File: config.mk
export PLATFORM = asap7
export DESIGN_NAME = traffic_phase_ctrl
export DESIGN_NICKNAME = d
export VERILOG_FILES = /design/src/rtl/traffic_phase_ctrl.sv
export SDC_FILE = /design/constraint.sdc
export NUM_CORES = 1
export LEC_CHECK = 0
export ABC_CLOCK_PERIOD_IN_PS = 1935
export BUFFER_PORTS_ARGS = -buffer_cell BUFx2_ASAP7_75t_R
export CORE_UTILIZATION = 60
export CORNER = WC
export CTS_CLUSTER_DIAMETER = 50
export DETAILED_ROUTE_END_ITERATION = 7
export MAX_ROUTING_LAYER = M5
export PLACE_DENSITY = 0.81
export SETUP_SLACK_MARGIN = 40.0
export SYNTH_ARGS = -nofsm -noshare
export SYNTH_HDL_FRONTEND = slang
export SYNTH_SLANG_ARGS = --single-unit
File: constraint.sdc
# times in ps, capacitances in fF
create_clock -name clk -period 1935 [get_ports clk]
set_input_delay 0 -clock clk [delete_from_list [all_inputs] [get_ports clk]]
set_output_delay 0 -clock clk [all_outputs]
set_load 5 [all_outputs]
File: src/rtl/traffic_phase_ctrl.sv
// traffic_phase_ctrl
// Phase sequencer for a two-road intersection (NS main road, EW side road).
// State and timers advance only on clock edges where the 100 ms tick is high.
// Side-road vehicle and pedestrian requests are latched. A flashing mode is
// entered for night or fault operation.
//
// Ports
//   clk       system clock
//   rst       synchronous reset, active-high
//   tick      one-clock pulse every 100 ms
//   ew_req    side-road vehicle sensor (level)
//   ped_req   pedestrian button (pulse or level)
//   flash_en  flashing-mode request (level)
//   ns_light  NS head {R,Y,G}; 000 during the flash off-phase
//   ew_light  EW head {R,Y,G}; 000 during the flash off-phase
//   ped_walk  walk lamp for crossing NS
//   remain    ticks left in the current phase
//   phase     current state code
module traffic_phase_ctrl #(
  parameter int unsigned CW         = 10,
  parameter int unsigned T_NS_MIN   = 300,
  parameter int unsigned T_EW_GREEN = 200,
  parameter int unsigned T_YELLOW   = 30,
  parameter int unsigned T_ALLRED   = 10,
  parameter int unsigned T_WALK     = 100,
  parameter int unsigned T_FLASH    = 5
) (
  input  logic          clk,
  input  logic          rst,
  input  logic          tick,
  input  logic          ew_req,
  input  logic          ped_req,
  input  logic          flash_en,
  output logic [2:0]    ns_light,
  output logic [2:0]    ew_light,
  output logic          ped_walk,
  output logic [CW-1:0] remain,
  output logic [2:0]    phase
);

  typedef enum logic [2:0] {
    StNsGreen  = 3'd0,
    StNsYellow = 3'd1,
    StAllRed1  = 3'd2,
    StEwGreen  = 3'd3,
    StEwYellow = 3'd4,
    StAllRed2  = 3'd5,
    StFlash    = 3'd6
  } state_e;

  // Last elapsed value of each timed state (state of length T exits at T-1).
  localparam logic [CW-1:0] NsMinLast   = CW'(T_NS_MIN - 1);
  localparam logic [CW-1:0] EwGreenLast = CW'(T_EW_GREEN - 1);
  localparam logic [CW-1:0] YellowLast  = CW'(T_YELLOW - 1);
  localparam logic [CW-1:0] AllRedLast  = CW'(T_ALLRED - 1);
  localparam logic [CW-1:0] FlashLast   = CW'(T_FLASH - 1);
  localparam logic [CW-1:0] WalkLen     = CW'(T_WALK);

  localparam logic [2:0] LampRed    = 3'b100;
  localparam logic [2:0] LampYellow = 3'b010;
  localparam logic [2:0] LampGreen  = 3'b001;
  localparam logic [2:0] LampOff    = 3'b000;

  state_e        state_q, state_d;
  logic [CW-1:0] elapsed_q, elapsed_d;
  logic          ew_pend_q, ew_pend_d;
  logic          ped_pend_q, ped_pend_d;
  logic          ped_served_q, ped_served_d;
  logic          lit_q, lit_d;

  logic [2:0]    ns_q, ns_d;
  logic [2:0]    ew_q, ew_d;
  logic          walk_q, walk_d;
  logic [CW-1:0] remain_q, remain_d;
  logic [2:0]    phase_q;

  // Next state, phase timer and flash blink.
  always_comb begin
    state_d   = state_q;
    elapsed_d = elapsed_q;
    lit_d     = lit_q;
    if (tick) begin
      elapsed_d = elapsed_q + 1'b1;
      case (state_q)
        StNsGreen: begin
          if (flash_en || ((elapsed_q >= NsMinLast) && (ew_pend_q || ped_pend_q))) begin
            state_d = StNsYellow;
          end else if (elapsed_q >= NsMinLast) begin
            elapsed_d = NsMinLast;  // rest with the timer saturated
          end
        end
        StNsYellow: if (elapsed_q == YellowLast) state_d = StAllRed1;
        StAllRed1:  if (elapsed_q == AllRedLast) state_d = flash_en ? StFlash : StEwGreen;
        StEwGreen:  if (flash_en || (elapsed_q == EwGreenLast)) state_d = StEwYellow;
        StEwYellow: if (elapsed_q == YellowLast) state_d = StAllRed2;
        StAllRed2:  if (elapsed_q == AllRedLast) state_d = flash_en ? StFlash : StNsGreen;
        StFlash: begin
          if (!flash_en) begin
            state_d = StAllRed2;
          end else if (elapsed_q == FlashLast) begin
            // In FLASH the timer counts the half-period instead of the phase.
            elapsed_d = '0;
            lit_d     = ~lit_q;
          end
        end
        default: state_d = StAllRed2;
      endcase
      if (state_d != state_q) begin
        elapsed_d = '0;
        lit_d     = 1'b1;
      end
    end
  end

  // Request latches; requests arriving while EW is green are dropped.
  always_comb begin
    ew_pend_d    = ew_pend_q  | (ew_req  && (state_q != StEwGreen));
    ped_pend_d   = ped_pend_q | (ped_req && (state_q != StEwGreen));
    ped_served_d = ped_served_q;
    if ((state_d == StEwGreen) && (state_q != StEwGreen)) begin
      ew_pend_d    = 1'b0;
      ped_pend_d   = 1'b0;
      ped_served_d = ped_pend_q;
    end
  end

  // Outputs are decoded from the next state so they can be registered.
  always_comb begin
    ns_d     = LampRed;
    ew_d     = LampRed;
    remain_d = '0;
    walk_d   = (state_d == StEwGreen) && ped_served_d && (elapsed_d < WalkLen);
    case (state_d)
      StNsGreen: begin
        ns_d     = LampGreen;
        remain_d = NsMinLast - elapsed_d;
      end
      StNsYellow: begin
        ns_d     = LampYellow;
        remain_d = YellowLast - elapsed_d;
      end
      StEwGreen: begin
        ew_d     = LampGreen;
        remain_d = EwGreenLast - elapsed_d;
      end
      StEwYellow: begin
        ew_d     = LampYellow;
        remain_d = YellowLast - elapsed_d;
      end
      StFlash: begin
        ns_d     = lit_d ? LampYellow : LampOff;
        ew_d     = lit_d ? LampRed : LampOff;
        remain_d = '0;
      end
      default: remain_d = AllRedLast - elapsed_d;  // both all-red phases
    endcase
  end

  always_ff @(posedge clk) begin
    if (rst) begin
      state_q      <= StAllRed2;
      elapsed_q    <= '0;
      ew_pend_q    <= 1'b0;
      ped_pend_q   <= 1'b0;
      ped_served_q <= 1'b0;
      lit_q        <= 1'b1;
      ns_q         <= LampRed;
      ew_q         <= LampRed;
      walk_q       <= 1'b0;
      remain_q     <= AllRedLast;
      phase_q      <= StAllRed2;
    end else begin
      state_q      <= state_d;
      elapsed_q    <= elapsed_d;
      ew_pend_q    <= ew_pend_d;
      ped_pend_q   <= ped_pend_d;
      ped_served_q <= ped_served_d;
      lit_q        <= lit_d;
      ns_q         <= ns_d;
      ew_q         <= ew_d;
      walk_q       <= walk_d;
      remain_q     <= remain_d;
      phase_q      <= state_d;
    end
  end

  assign ns_light = ns_q;
  assign ew_light = ew_q;
  assign ped_walk = walk_q;
  assign remain   = remain_q;
  assign phase    = phase_q;

endmodule

==> flow_summary.toml, run 1 <==
[run_status]
run_status = "finished, final reports clean"

[synth]
synth_area_um2 = 43.3
synth_nets = 371
synth.most_common_cell = "INVx1"
synthTopCellsByArea = "DFFHQNx1 23%, AO21x1 5.7%, XNOR2x2 5.6%"
synth_top_cell_area_share_pct = 22.9
synth_largest_area_cell = "DFFHQNx1"
synth_comb_area_leader = "simple AND/OR/NAND/NOR gates"
yosysSeqAreaShare_pct = 22.9
synth-xor-area-share_pct = 5.96
synth-compound-area-share_pct = 28.9
avgSynthCellArea_um2 = 0.119
synth.distinct_cells = 40
synth_cells = 364
synth_adder_area_share_pct = 0.471
async_reset_ff_share_pct = 0
yosys_warnings = 1
ys_ff_latch = 34
synth_flop_cell = "DFFHQNx1"
synth-simple-area-share_pct = 32.3
synthTopCellsByCount = "36 x INVx1, 34 x DFFHQNx1, 28 x AO21x1, 27 x AND2x2"

[place]
gp_congestion = 0.647
dp.cells = 422
hpwl_um = 637
port-buffer-count = 25
placed_area_um2 = 44.5

[sta]
hold_violations = 0
min_period_ps = 999
rsz0062_at_grt = "false"
clock.fmax_mhz = 1000
setup_viol = 0
timing.final.crit_share_pct = 51.7
slew_violations = 0
slew_headroom_pct = 40.6
skew_ps = 9.35
tns_ps = 0
worstMarginPinSlew_ps = 190

[clock_network]
htreeDepth = 2
cts_sinks = 34
insertion_delay_ps = 80
cts_buffer_depth = 2
cts_root_buffer = "BUFx2"
cts_tree = "done"
path_clk_slew_ps = 54
cts_setup_buffers = 0
numCtsBuffers = 5

[cells_and_area]
nets = 383
fin_cells = 439
design_area_um2 = 45.9
syn_to_final_growth_pct = 5.99
drive_above_1_share_pct = 34.0
diodes = 0

[grt]
grt_usage_pct = 12.5
grt_pass1_wl_mm = 1.41
grt_max_degree = 21
first_global_vias = 3100
grt_overflow = 0

[floorplanning]
die_area_um2 = 110
core_um2 = 70.5
io_pins = 26
die_w_um = 10.5
die_height_um = 10.5
start_util_pct = 61.4
rows = 31

[critical_path]
r2r-start = "phase[0]"
path_max_fanout = 14
crit_start = "phase[0]"
critical_path_class = "reg2reg"
critPathLaunchType = "flip-flop"
cp.required_ps = 1990
r2r_slack_ps = 936
end_kind = "flip-flop"
arrival_ps = 1055

[pwr]
ir_drop_v = 0.000315
p_per_area_nw_per_um2 = 1050
p_leak_nw = 611

[hold_path]
hp-class = "in2reg"
min_from = "tick"

[flow_run]
drv_cap = 0

[detailed_routing]
dr_total_vias = 3368
firstDrtPassIters = 4
drt_iter0_markers = 86
drtAntennaViolNets = 0
via_per_inst = 7.67
wirelength_um = 848
route.detailed.drc = 0
wl_per_cell_um = 1.93
## cells by family (layout without fill, tap and decap cells)
kind of cell             count (synthesis)  in the layout
AO/OA/AOI/OAI                          102            102
adder cells (fa/ha/maj)                  1              1
flip-flops                              34             34
buffers and inverters                   66             79
AND/OR/NAND/NOR                        145            145
XOR/XNOR                                16             16
## path summary, 6_finish.rpt
| check | cells past startpoint | to |
|---|---|---|
| worst max-delay path | 13 | remain[6] |
| worst min-delay path | 3 | elapsed_q[0] |
| worst min register to register | 2 | ped_served_q |
| worst max register to register | 13 | remain[6] |
## report_power, final
part / leakage (nW) / internal [mW] / total, mW / switching (mW)
clock: 11.8 / 0.00487 / 0.0104 / 0.00549
sequential: 93.2 / 0.0185 / 0.0198 / 0.00124
combinational: 506 / 0.00719 / 0.0179 / 0.0102
## per-stage QoR
stage               worst slack [ps]  power [mW]  hold WS (ps)  utilization (%)
floorplan                       1019      0.0364          7.71                -
global placement                 983      0.0378          41.2             63.1
detailed placement               958      0.0380          42.0             63.1
CTS                              945      0.0480          17.9             65.1
global route                     909      0.0494          18.7             65.1
finish                           936      0.0481          19.9             65.1
## routing by layer
metal  vias up  wire, µm  GRT usage, %  share of wire (%)
M1        1324         -             -                  -
M2        1804       306          21.9                 36
M3         226       432          20.2                 51
M4          14        94          2.02                 11
M5           0        14          2.14                1.7
M6           0         0             -                  0
M7           -         0             -                  0
## layout by cell type, fill, tap and decap left out, drive strengths merged, types with 3 or more instances in the layout
| cell | count |
|---|---|
| BUF | 42 |
| OAI21 | 9 |
| AOI21 | 9 |
| OAI22 | 7 |
| OR3 | 20 |
| OR5 | 6 |
| XNOR2 | 16 |
| AO22 | 3 |
| AO211 | 4 |
| OA211 | 6 |
| OR4 | 8 |
| AO32 | 7 |
| INV | 37 |
| AO221 | 5 |
| OA22 | 5 |
| DFFHQN | 34 |
| OA21 | 11 |
| NOR2 | 18 |
| NAND2 | 18 |
| AND5 | 7 |
| AND3 | 15 |
| OR2 | 11 |
| AND2 | 27 |
| AO21 | 28 |
| AND4 | 11 |
## cell type report
| type | instances | area [µm²] |
|---|---|---|
| clock buffer | 8 | 0.758 |
| fill | 389 | 24.6 |
| inverter | 37 | 1.63 |
| multi-input combinational | 264 | 29.3 |
| sequential | 34 | 9.91 |
| tap | 62 | 1.81 |
| timing repair buffer | 34 | 2.48 |
## worst max-delay path, cell delays in order, from the launching register on
cell,delay [ps]
DFFHQNx1,151
INVx1,102
OR5x1,94
OA21x2,42
AND4x1,35
AND4x1,37
OR4x1,111
AO21x1,51
AO22x1,69
FAx1,63
AO32x1,83
AND3x1,58
AO211x2,38
AO32x1,37
## sequential cells by signal, indices dropped and copies added, names as in the netlist
register,count
ns_light,3
ped_pend_q,1
ped_walk,1
lit_q,1
ew_light,3
ped_served_q,1
ew_pend_q,1
remain,10
elapsed_q,10
phase,3
## repair_timing
item                                   CTS  global route
hold buffers                             9             0
endpoints found under the hold margin   12             0
resized for setup                        0             0
Note: power is estimated with default switching activity, not from simulation.
==> run 2, diff against run 1 <==
--- a/config.mk
+++ b/config.mk
@@ -5,14 +5,14 @@
 export SDC_FILE = /design/constraint.sdc
 export NUM_CORES = 1
 export LEC_CHECK = 0
-export ABC_CLOCK_PERIOD_IN_PS = 1935
+export ABC_CLOCK_PERIOD_IN_PS = 810
 export BUFFER_PORTS_ARGS = -buffer_cell BUFx2_ASAP7_75t_R
-export CORE_UTILIZATION = 60
+export CORE_UTILIZATION = 55
 export CORNER = WC
 export CTS_CLUSTER_DIAMETER = 50
 export DETAILED_ROUTE_END_ITERATION = 7
 export MAX_ROUTING_LAYER = M5
-export PLACE_DENSITY = 0.81
+export PLACE_DENSITY = 0.79
 export SETUP_SLACK_MARGIN = 40.0
 export SYNTH_ARGS = -nofsm -noshare
 export SYNTH_HDL_FRONTEND = slang
==> constraint.sdc (replaced) <==
# times in ps, capacitances in fF
create_clock -name clk -period 810 [get_ports clk]
set_input_delay 0 -clock clk [delete_from_list [all_inputs] [get_ports clk]]
set_output_delay 0 -clock clk [all_outputs]
set_load 5 [all_outputs]
==> run 2 against run 1 <==
Net effect: clock skew decreased by 0.65 ps; hold slack worse by 5.5 ps; sequential share of layout area is 1.7 points lower; die area grew 7.3%; sequential power is 130% higher; clock-buffer cell count is 3 lower; flip-flop and latch count unchanged; first-iteration DRC count is 29% higher; total power up 140%; largest cell class unchanged; largest power group is now combinational cells.
==> flow_summary.toml, run 2 (synthesized netlist as in run 1, its figures left out) <==
[run_status]
run_status = "finished, final reports clean"

[floorplanning]
die_w_um = 10.9
core_um2 = 76.0
start_util_pct = 57.0
rows = 32
die_area_um2 = 118
die_height_um = 10.9
io_pins = 26

[detailed_routing]
drt_iter0_markers = 111
dr_total_vias = 3623
wl_m4_um = 91
wl_m2_um = 325
firstDrtPassIters = 4
via_per_inst = 7.36
dr_wl_m3_um = 506
route.detailed.drc = 0
wl_per_cell_um = 1.93
wirelength_um = 950
drtAntennaViolNets = 0

[clock_network]
insertion_delay_ps = 81
cts_root_buffer = "BUFx2"
cts_tree = "done"
path_clk_slew_ps = 55
numCtsBuffers = 5
htreeDepth = 2
cts_sinks = 34
cts_buffer_depth = 2

[sta]
slew_headroom_pct = 45.4
min_period_ps = 771
worstMarginPinSlew_ps = 175
clock.fmax_mhz = 1300
slew_violations = 0
hold_violations = 0
timing.final.crit_share_pct = 95.1
setup_viol = 0
rsz0062_at_grt = "true"
fin_ws_ps = 39.3
skew_ps = 8.69

[pwr]
ir_drop_v = 0.000754
p_per_area_nw_per_um2 = 2320
p_leak_nw = 701
power_mw = 0.116

[place]
hpwl_um = 713
pre_cts_ws_ps = 7.29
port-buffer-count = 25
placed_area_um2 = 47.2
gp_congestion = 0.693

[critical_path]
end_kind = "flip-flop"
cp.required_ps = 869
critical_path_class = "reg2reg"
slowest_stage = "DFFHQNx1"
path_max_fanout = 6
cp_slowest_stage_delay_ps = 108
cp_cell_sequence = "BUFx3, NAND3x1, OR5x1, OA21x2, AND4x1, AND4x1, OR4x1, AO21x1, AO22x2, FAx1, AO32x2, AND3x1, AO211x2, AO32x1"
arrival_ps = 829
critPathLaunchType = "flip-flop"
worst_path_most_repeated_cell = "AND4x1"

[cells_and_area]
diodes = 0
nets = 434
final_cell_mix = "81 x BUFx2, 34 x INVx1, 34 x DFFHQNx1, 28 x AO21x1, 27 x AND2x2"
syn_to_final_growth_pct = 15.2
layout_commonest_cell = "BUFx2"
design_area_um2 = 49.9
drive_above_1_share_pct = 43.2

[grt]
grt_overflow = 0
grt_usage_pct = 12.7
grt_max_degree = 21
grt_pass1_wl_mm = 1.53
first_global_vias = 3305

[flow_run]
drv_cap = 0

[hold_path]
hp-class = "in2reg"
run 2: changes by cell type in the layout (fill, tap and decap cells not counted), moves of 2 or more:
cell	delta
INVx2	+2
BUFx2	+41
INVx1	-2
INVx3	+2
BUFx3	+9
run 2: where the power goes:
| group | total (mW) | internal (mW) | switching [mW] |
|---|---|---|---|
| registers | 0.0462 | 0.0441 | 0.00193 |
| clock network | 0.0212 | 0.00650 | 0.0147 |
| logic | 0.0485 | 0.0208 | 0.0271 |
run 2: timing repair:
action | CTS | global route
hold endpoints to repair | 12 | 0
gates resized for setup | 2 | 10
cloned | 0 | 0
endpoints found under the setup margin | 6 | 5
setup buffers | 10 | 5
hold buffers | 11 | 0
pin swaps | 8 | 9
run 2: layout make-up:
class	instances	area, µm²
fillers	401	26.1
repair buffers	85	6.33
multi-input cells	264	29.5
inverters	37	1.66
clock buffers	5	0.365
clock inverters	3	0.248
flip-flops and latches	34	9.91
well taps	64	1.87
run 2: path summary, 6_finish.rpt:
kind | cells past startpoint | startpoint | slack [ps] | endpoint
max reg2reg | 14 | elapsed_q[1] | 39 | remain[6]
min reg2reg | 2 | ped_served_q | 108 | ped_walk
min | 3 | tick | 14 | elapsed_q[9]
max | 14 | elapsed_q[1] | 39 | remain[6]
run 2: through the flow:
| step | hold WS, ps | setup TNS (ps) | util, % | std cells |
|---|---|---|---|---|
| finish | 14.4 | 0 | 65.6 | 492 |
| global route | 12.7 | 0 | 65.6 | 492 |
| CTS | 9.68 | 0 | 64.9 | 487 |
| detailed placement | 42.6 | 0 | 62.0 | 458 |
| global placement | 42.7 | 0 | 62.0 | 458 |
| floorplan | 7.71 | -279 | - | 364 |
run 2: layer usage:
layer / vias up / share of wire, % / track usage (%)
M6: 0 / 0 / -
M1: 1426 / - / -
M2: 1892 / 34 / 20.9
M7: - / 0 / -
M3: 271 / 53 / 21.6
M4: 34 / 9.6 / 1.74
M5: 0 / 2.8 / 2.47
run 2: worst max-delay path, delay by kind of cell, from the launching register on:
kind            cells  cell delay (ps)
simple gates        6              284
buf+inv             1               44
fa+ha+maj           1               38
compound gates      6              273
flops               1              108
